===== config.mk =====
export PLATFORM = ihp-sg13g2
export DESIGN_NAME = dispatch_queue_flat
export DESIGN_NICKNAME = d
export VERILOG_FILES = /design/src/rtl/dispatch_queue_pkg.sv /design/src/rtl/dispatch_queue_if.sv /design/src/rtl/dispatch_queue_lead_ones.sv /design/src/rtl/dispatch_queue.sv /design/src/flat_wrapper.sv
export SDC_FILE = /design/constraint.sdc
export NUM_CORES = 2
export LEC_CHECK = 0
export ABC_AREA = 1
export BUFFER_PORTS_ARGS = -buffer_cell sg13g2_buf_2
export CORE_MARGIN = 18
export CORE_UTILIZATION = 55
export DETAILED_ROUTE_END_ITERATION = 7
export HOLD_SLACK_MARGIN = 0.05
export PLACE_DENSITY = 0.86
export SYNTH_ARGS = -nofsm -noshare
export SYNTH_HDL_FRONTEND = slang
export SYNTH_SLANG_ARGS = --single-unit

===== constraint.sdc =====
create_clock -name clock -period 2 [get_ports clock]
set_input_delay 0.6 -clock clock [delete_from_list [all_inputs] [get_ports clock]]
set_output_delay 0.6 -clock clock [all_outputs]
set_load 0.01 [all_outputs]

===== src/rtl/dispatch_queue_pkg.sv =====
// Shared definitions for the dispatch queue: lane count, data widths,
// queue depth, branch opcodes and the dispatch packet layout.
package dispatch_queue_pkg;

    localparam int N_WAY           = 3;
    localparam int XLEN            = 32;
    localparam int DQ_DEPTH        = 16;
    localparam int EX_BRANCH_UNITS = 1;

    localparam logic [6:0] OPC_BRANCH = 7'b1100011;
    localparam logic [6:0] OPC_JAL    = 7'b1101111;
    localparam logic [6:0] OPC_JALR   = 7'b1100111;

    typedef struct packed {
        logic            valid;
        logic [XLEN-1:0] pc;
        logic [31:0]     inst;
    } DISPATCH_PACKET_R10K;

    // Control-transfer instructions are tagged so the core can steer them
    // to a branch unit.
    function automatic logic is_branch_op(input logic [31:0] inst);
        return (inst[6:0] == OPC_BRANCH) ||
               (inst[6:0] == OPC_JAL)    ||
               (inst[6:0] == OPC_JALR);
    endfunction

endpackage


===== src/rtl/dispatch_queue_if.sv =====
// Fetch-side and dispatch-side handshake of the dispatch queue.
// master: fetch unit plus core dispatch logic; slave: the queue itself.
interface dispatch_queue_if;
    import dispatch_queue_pkg::*;

    DISPATCH_PACKET_R10K fetch_packet [N_WAY];
    logic                fetch_valid;
    logic                fetch_ready;
    DISPATCH_PACKET_R10K dispatch_out [N_WAY];
    logic [N_WAY-1:0]    branch_inst;
    logic [N_WAY-1:0]    dispatched;

    modport master (
        output fetch_packet,
        output fetch_valid,
        output dispatched,
        input  fetch_ready,
        input  dispatch_out,
        input  branch_inst
    );

    modport slave (
        input  fetch_packet,
        input  fetch_valid,
        input  dispatched,
        output fetch_ready,
        output dispatch_out,
        output branch_inst
    );
endinterface


===== src/rtl/dispatch_queue_lead_ones.sv =====
// dq_lead_ones: number of contiguous ones in a mask counted from bit 0.
// Used for the in-order pop count and the packed push count.
module dq_lead_ones #(
    parameter int W    = 3,
    parameter int CNTW = $clog2(W + 1)
) (
    input  logic [W-1:0]    mask,
    output logic [CNTW-1:0] count
);

    logic run;

    // Count stops at the first zero; ones above it are ignored.
    always_comb begin
        count = '0;
        run   = 1'b1;
        for (int i = 0; i < W; i++) begin
            if (!mask[i]) begin
                run = 1'b0;
            end
            if (run) begin
                count = CNTW'(i + 1);
            end
        end
    end

endmodule


===== src/rtl/dispatch_queue.sv =====
// dispatch_queue: in-order circular instruction buffer between fetch and
// the core dispatch port. Pushes packed fetch groups, pops the leading run
// of dispatched lanes, flushes on branch_haz and issues a one-cycle redirect.
// Optional macro DISPATCH_QUEUE_PERF_EN adds saturating perf counters.
module dispatch_queue
    import dispatch_queue_pkg::*;
#(
    parameter int W     = N_WAY,
    parameter int DEPTH = DQ_DEPTH,
    parameter int CW    = $clog2(DEPTH + 1)
) (
    input  logic            clock,
    input  logic            reset,
    dispatch_queue_if.slave dq,
    input  logic            branch_haz,
    input  logic [XLEN-1:0] br_target_pc [EX_BRANCH_UNITS],
    output logic            redirect_valid,
    output logic [XLEN-1:0] redirect_pc
`ifdef DISPATCH_QUEUE_PERF_EN
    ,
    output logic [31:0]     perf_full_stall,
    output logic [31:0]     perf_empty,
    output logic [31:0]     perf_flush
`endif
);

    localparam int AW = $clog2(DEPTH);
    localparam int KW = $clog2(W + 1);

    logic [AW-1:0]       head;
    logic [AW-1:0]       tail;
    logic [CW-1:0]       count;
    DISPATCH_PACKET_R10K mem [DEPTH];

    logic [W-1:0]        lane_valid;
    logic [W-1:0]        fetch_mask;
    logic [W-1:0]        pop_mask;
    logic [KW-1:0]       pop_cnt;
    logic [KW-1:0]       push_cnt;
    logic                push_en;
    DISPATCH_PACKET_R10K entry;

    // Present the oldest W entries; valid comes from occupancy, not storage.
    always_comb begin
        entry = '0;
        for (int i = 0; i < W; i++) begin
            lane_valid[i]      = (CW'(i) < count);
            entry              = mem[head + AW'(i)];
            entry.valid        = lane_valid[i];
            dq.dispatch_out[i] = entry;
            dq.branch_inst[i]  = lane_valid[i] && is_branch_op(entry.inst);
            fetch_mask[i]      = dq.fetch_packet[i].valid;
        end
    end

    // Ready depends only on current occupancy so fetch never relies on a same-cycle pop.
    assign dq.fetch_ready = (count <= CW'(DEPTH - W));
    assign pop_mask       = dq.dispatched & lane_valid;
    assign push_en        = dq.fetch_valid && dq.fetch_ready;

    dq_lead_ones #(.W(W), .CNTW(KW)) u_pop_cnt (
        .mask  (pop_mask),
        .count (pop_cnt)
    );

    dq_lead_ones #(.W(W), .CNTW(KW)) u_push_cnt (
        .mask  (fetch_mask),
        .count (push_cnt)
    );

    // Pointer, occupancy and redirect state; a flush wins over push and pop.
    always_ff @(posedge clock or negedge reset) begin
        if (!reset) begin
            head           <= '0;
            tail           <= '0;
            count          <= '0;
            redirect_valid <= 1'b0;
            redirect_pc    <= '0;
        end else if (branch_haz) begin
            head           <= '0;
            tail           <= '0;
            count          <= '0;
            redirect_valid <= 1'b1;
            redirect_pc    <= br_target_pc[0];
        end else begin
            redirect_valid <= 1'b0;
            head           <= head + AW'(pop_cnt);
            if (push_en) begin
                tail  <= tail + AW'(push_cnt);
                count <= count - CW'(pop_cnt) + CW'(push_cnt);
            end else begin
                count <= count - CW'(pop_cnt);
            end
        end
    end

    // Entry storage; stale contents are masked by the occupancy-derived valid.
    always_ff @(posedge clock) begin
        if (push_en && !branch_haz) begin
            for (int i = 0; i < W; i++) begin
                if (KW'(i) < push_cnt) begin
                    mem[tail + AW'(i)] <= dq.fetch_packet[i];
                end
            end
        end
    end

`ifdef DISPATCH_QUEUE_PERF_EN
    // Saturating event counters; only reset clears them.
    always_ff @(posedge clock or negedge reset) begin
        if (!reset) begin
            perf_full_stall <= '0;
            perf_empty      <= '0;
            perf_flush      <= '0;
        end else begin
            if (dq.fetch_valid && !dq.fetch_ready && (perf_full_stall != '1)) begin
                perf_full_stall <= perf_full_stall + 32'd1;
            end
            if ((count == '0) && (perf_empty != '1)) begin
                perf_empty <= perf_empty + 32'd1;
            end
            if (branch_haz && (perf_flush != '1)) begin
                perf_flush <= perf_flush + 32'd1;
            end
        end
    end
`endif

endmodule


===== src/flat_wrapper.sv =====
// flat-port wrapper written by rule: the top's interface ports become plain ports
module dispatch_queue_flat import dispatch_queue_pkg::*;
#(
    parameter int W     = N_WAY,
    parameter int DEPTH = DQ_DEPTH,
    parameter int CW    = $clog2(DEPTH + 1)
)
  (clock, reset, branch_haz, br_target_pc, redirect_valid, redirect_pc, dq_fetch_packet, dq_fetch_valid, dq_dispatched, dq_fetch_ready, dq_dispatch_out, dq_branch_inst);
  dispatch_queue_if dq_i ();
  input  logic clock;
  input  logic reset;
  input  logic branch_haz;
  input  logic [XLEN-1:0] br_target_pc[EX_BRANCH_UNITS];
  output logic redirect_valid;
  output logic [XLEN-1:0] redirect_pc;
  input wire logic [$bits(dq_i.fetch_packet)-1:0] dq_fetch_packet;
  input wire logic [$bits(dq_i.fetch_valid)-1:0] dq_fetch_valid;
  input wire logic [$bits(dq_i.dispatched)-1:0] dq_dispatched;
  output wire logic [$bits(dq_i.fetch_ready)-1:0] dq_fetch_ready;
  output wire logic [$bits(dq_i.dispatch_out)-1:0] dq_dispatch_out;
  output wire logic [$bits(dq_i.branch_inst)-1:0] dq_branch_inst;
  assign dq_i.fetch_packet = {>>{dq_fetch_packet}};
  assign dq_i.fetch_valid = dq_fetch_valid;
  assign dq_i.dispatched = dq_dispatched;
  assign dq_fetch_ready = dq_i.fetch_ready;
  assign dq_dispatch_out = {>>{dq_i.dispatch_out}};
  assign dq_branch_inst = dq_i.branch_inst;
  dispatch_queue #(.W(W), .DEPTH(DEPTH), .CW(CW)) u_core (.clock(clock), .reset(reset), .dq(dq_i), .branch_haz(branch_haz), .br_target_pc(br_target_pc), .redirect_valid(redirect_valid), .redirect_pc(redirect_pc));
endmodule

==> metrics.md <==
| Metric | Value |
|---|---|
| Die height | 561.1 µm |
| Well Taps | 0 |
| Area grow syn2layout | 30.59% |
| Initial DRC Count | ~19000 |
| Layout cell share with drive strength beyond 1 | 16.56% |
| Worst-Skew Late Latency | 500 ps |
| Num ports | 466 |
| Aggregate negative setup slack | -348390 ps |
| Hold_buf cts | 0 |
| Total GRT Usage | 23.69% |
| Most frequent cells after synthesis | nand2_1 (1788), a21oi_1 (1699), o21ai_1 (1657) |
| Pwr Density | 489.7 nW/µm² |
| Outcome | finished with violations |
| Overflow after GRT | 0 |
| Pin count of the biggest net entering global routing | 17 |
| Ys flop type | dfrbpq_1 |
| Initial antenna violation count | 2 |
| Max-slew violation count | 0 |
| CORE AREA | roughly 270000 µm² |
| CP max FO | 8 |
| Drt wl/cell | 42.61 µm |
| Post-Synthesis Cell Area | 151600 µm² |
| Synth warnings | 1 |
| Largest cells by area after synthesis | dfrbpq_1 (35%), a21oi_1 (10%), o21ai_1 (9.9%), nand2_1 (8.6%), a22oi_1 (6.3%) |
| Peak VDD IR | 25.28 mV |
| Tmin final | roughly 2900 ps |
| Worst min-delay path category | reg -> reg |
| Crit. End Element | output pin |
| Unrepaired setup endpoints after global routing | true |
| Die ar. | 314800 µm² |
| H-tree levels | 5 |
| Worst relative slew slack | 71.24% |
| Hold violation count in the final report | 0 |
| Post-synth top area share | around a third |
| Crit Path Category | reg -> out |
| Final setup viols | between 1000 and 1500 |
| Die Wd | 561.1 µm |
| Gp weighted congestion | 0.6572 |
| Port buffer count | 465 |
| Max-fanout violation count | 1 |
| Layout Utilization | 72.36% |
| Drt via density | 7.833 |
| FF+latch count, synth | 1070 |
| Vias in the first global route | just over 100k |
| Worst hold-check slack | between 200 and 300 ps |
| Syn Area/Cell | roughly 13 µm² |
| Synth cell types | 38 |
| Clk buf depth | 4 |
| Clock tree root driver cell | buf_16 |
| HPWL Detailed | around 470000 µm |
| Most frequent cell after synthesis | nand2_1 |
| Placed cell area | 182500 µm² |
| Max frequency | 0.3493 GHz |
| Dominant cell type by area after synthesis | dfrbpq_1 |
| Clock skew | 53.17 ps |
| CTS sink cnt | 1070 |
| Total clock buffers created by CTS | ~180 |
| Cells after Synth | between 10000 and 15000 |
| First-pass GRT wire length | approximately 850000 µm |
| Worst Setup Start Kind | flop |
| Nets | 15360 |
| Max-Cap Viols | 0 |
| Drt total wl | ~640000 µm |
| Row Count | between 100 and 150 |
| Final Cell Area | 198000 µm² |
| Seq/Total Area, Yosys | 34.57% |
| Worst Max-Slew Pin Slew | 721.2 ps |
| LEAKAGE | slightly below 7000 nW |
| Setup slack after layout | -862.6 ps |
| Clk slew on worst S/H paths | approximately 30 ps |
| DRT Pass-1 Iters | 8 |
| Vias | 118500 |
| Tcrit/Tclk final | 143.1% |
| CTS tree | done |
| FILL cells | 10830 |
| Violated checks | design-rule violations, max-fanout violations, negative setup slack |
| Initial Utilization | 55.41% |
| DR DRC count | 2 |
| Crit path arrival time | 2260 ps |
| Critical Path RT | 1400 ps |
| Antenna-violating nets left | 0 |
[area by class of cell]
cell class,count,area [µm²],area share (%)
tie,1024,7432,3.753
antenna,1,5.443,0.002749
clock buffer,189,8573,4.329
clock inverter,1,7.258,0.003665
multi-input combinational,8682,78660,39.72
timing repair buffer,3301,46130,23.29
sequential,1070,52420,26.47
inverter,861,4806,2.427
[registers in the layout (all words and copies together) (netlist names)]
register / cells
u_core.redirect_pc: 32
u_core.head: 4
u_core.mem: 1024
u_core.redirect_valid: 1
u_core.tail: 4
u_core.count: 5
[cell usage in the layout, fill, tap and decap left out, drive strengths merged]
master	count
and3	6
mux2	75
nor4	133
inv	862
o21ai	1657
or3	1
nor2	1320
buf	3490
nor3	37
xor2	1
nand4	10
nand3	392
or2	1
nand2b	66
tiehi	1024
nand2	1794
and4	1
dfrbpq	1070
a22oi	875
a221oi	368
xnor2	7
and2	72
a21o	47
nor2b	84
a21oi	1704
nand3b	31
antennanp	1
[worst paths after layout]
kind	start	endpoint	slack, ps	cells after the start
setup / recovery	u_core.head[1]	dq_dispatch_out[10]	-860	13
hold / removal	u_core.mem[2][63]	u_core.mem[2][63]	290	2
setup reg to reg	u_core.count[1]	u_core.mem[8][11]	-580	16
hold reg to reg	u_core.mem[2][63]	u_core.mem[2][63]	290	2
max in group asynchronous	reset	u_core.redirect_pc[26]	1070	3
min in group asynchronous	reset	u_core.redirect_pc[14]	400	1
[per-layer routing]
metal,wire [µm],vias up,track usage [%]
Metal5,23670,-,1.306
Metal4,149800,2303,9.502
Metal3,250900,16980,36.08
Metal2,220200,51620,49.84
Metal1,-,47600,-
[per-stage QoR]
step	worst slack [ps]	instances	power, mW
2_1_floorplan	-57.70	13140	50.89
3_3_place_gp	-718.6	14840	66.63
3_5_place_dp	-738.8	14850	68.07
4_1_cts	-812.1	15060	90.77
5_1_grt	-981.4	15130	99.14
6_report	-862.6	15130	96.99
[cells by family (layout without fill, tap and decap cells)]
family	after synthesis	in the layout	synth area share [%]
AO/OA/AOI/OAI	4651	4651	30.31
AND/OR/NAND/NOR	3948	3948	20.25
buffers and inverters	2366	4352	13.89
flip-flops	1070	1070	34.57
multiplexers	75	75	0.8975
XOR/XNOR	8	8	0.07659
other	1	1025	0.004787
[power by group]
| part | switching [mW] | internal (mW) | total, mW |
|---|---|---|---|
| clock | 7.67 | 13.8 | 21.4 |
| sequential | 2.00 | 32.6 | 34.6 |
| combinational | 23.5 | 17.5 | 40.9 |
| total | 33.1 | 63.8 | 97.0 |
[critical path, cell delays in order, from the launching register on]
cell and delay [ps]:
dfrbpq_2 200, buf_8 90, nand2_2 60, buf_8 90, inv_4 30, nor2_2 40, nor2_2 120, buf_1 150
buf_8 130, buf_4 160, nor2_1 80, a22oi_1 340, buf_8 170, buf_2 80
[what timing repair did]
action                                  4_1_cts  5_1_grt
endpoints found under the setup margin     1095     1217
setup buffers                                22       87
pin swaps                                    89      170
gates resized for setup                     362      452
No activity file was read; power rests on OpenSTA's default activity.
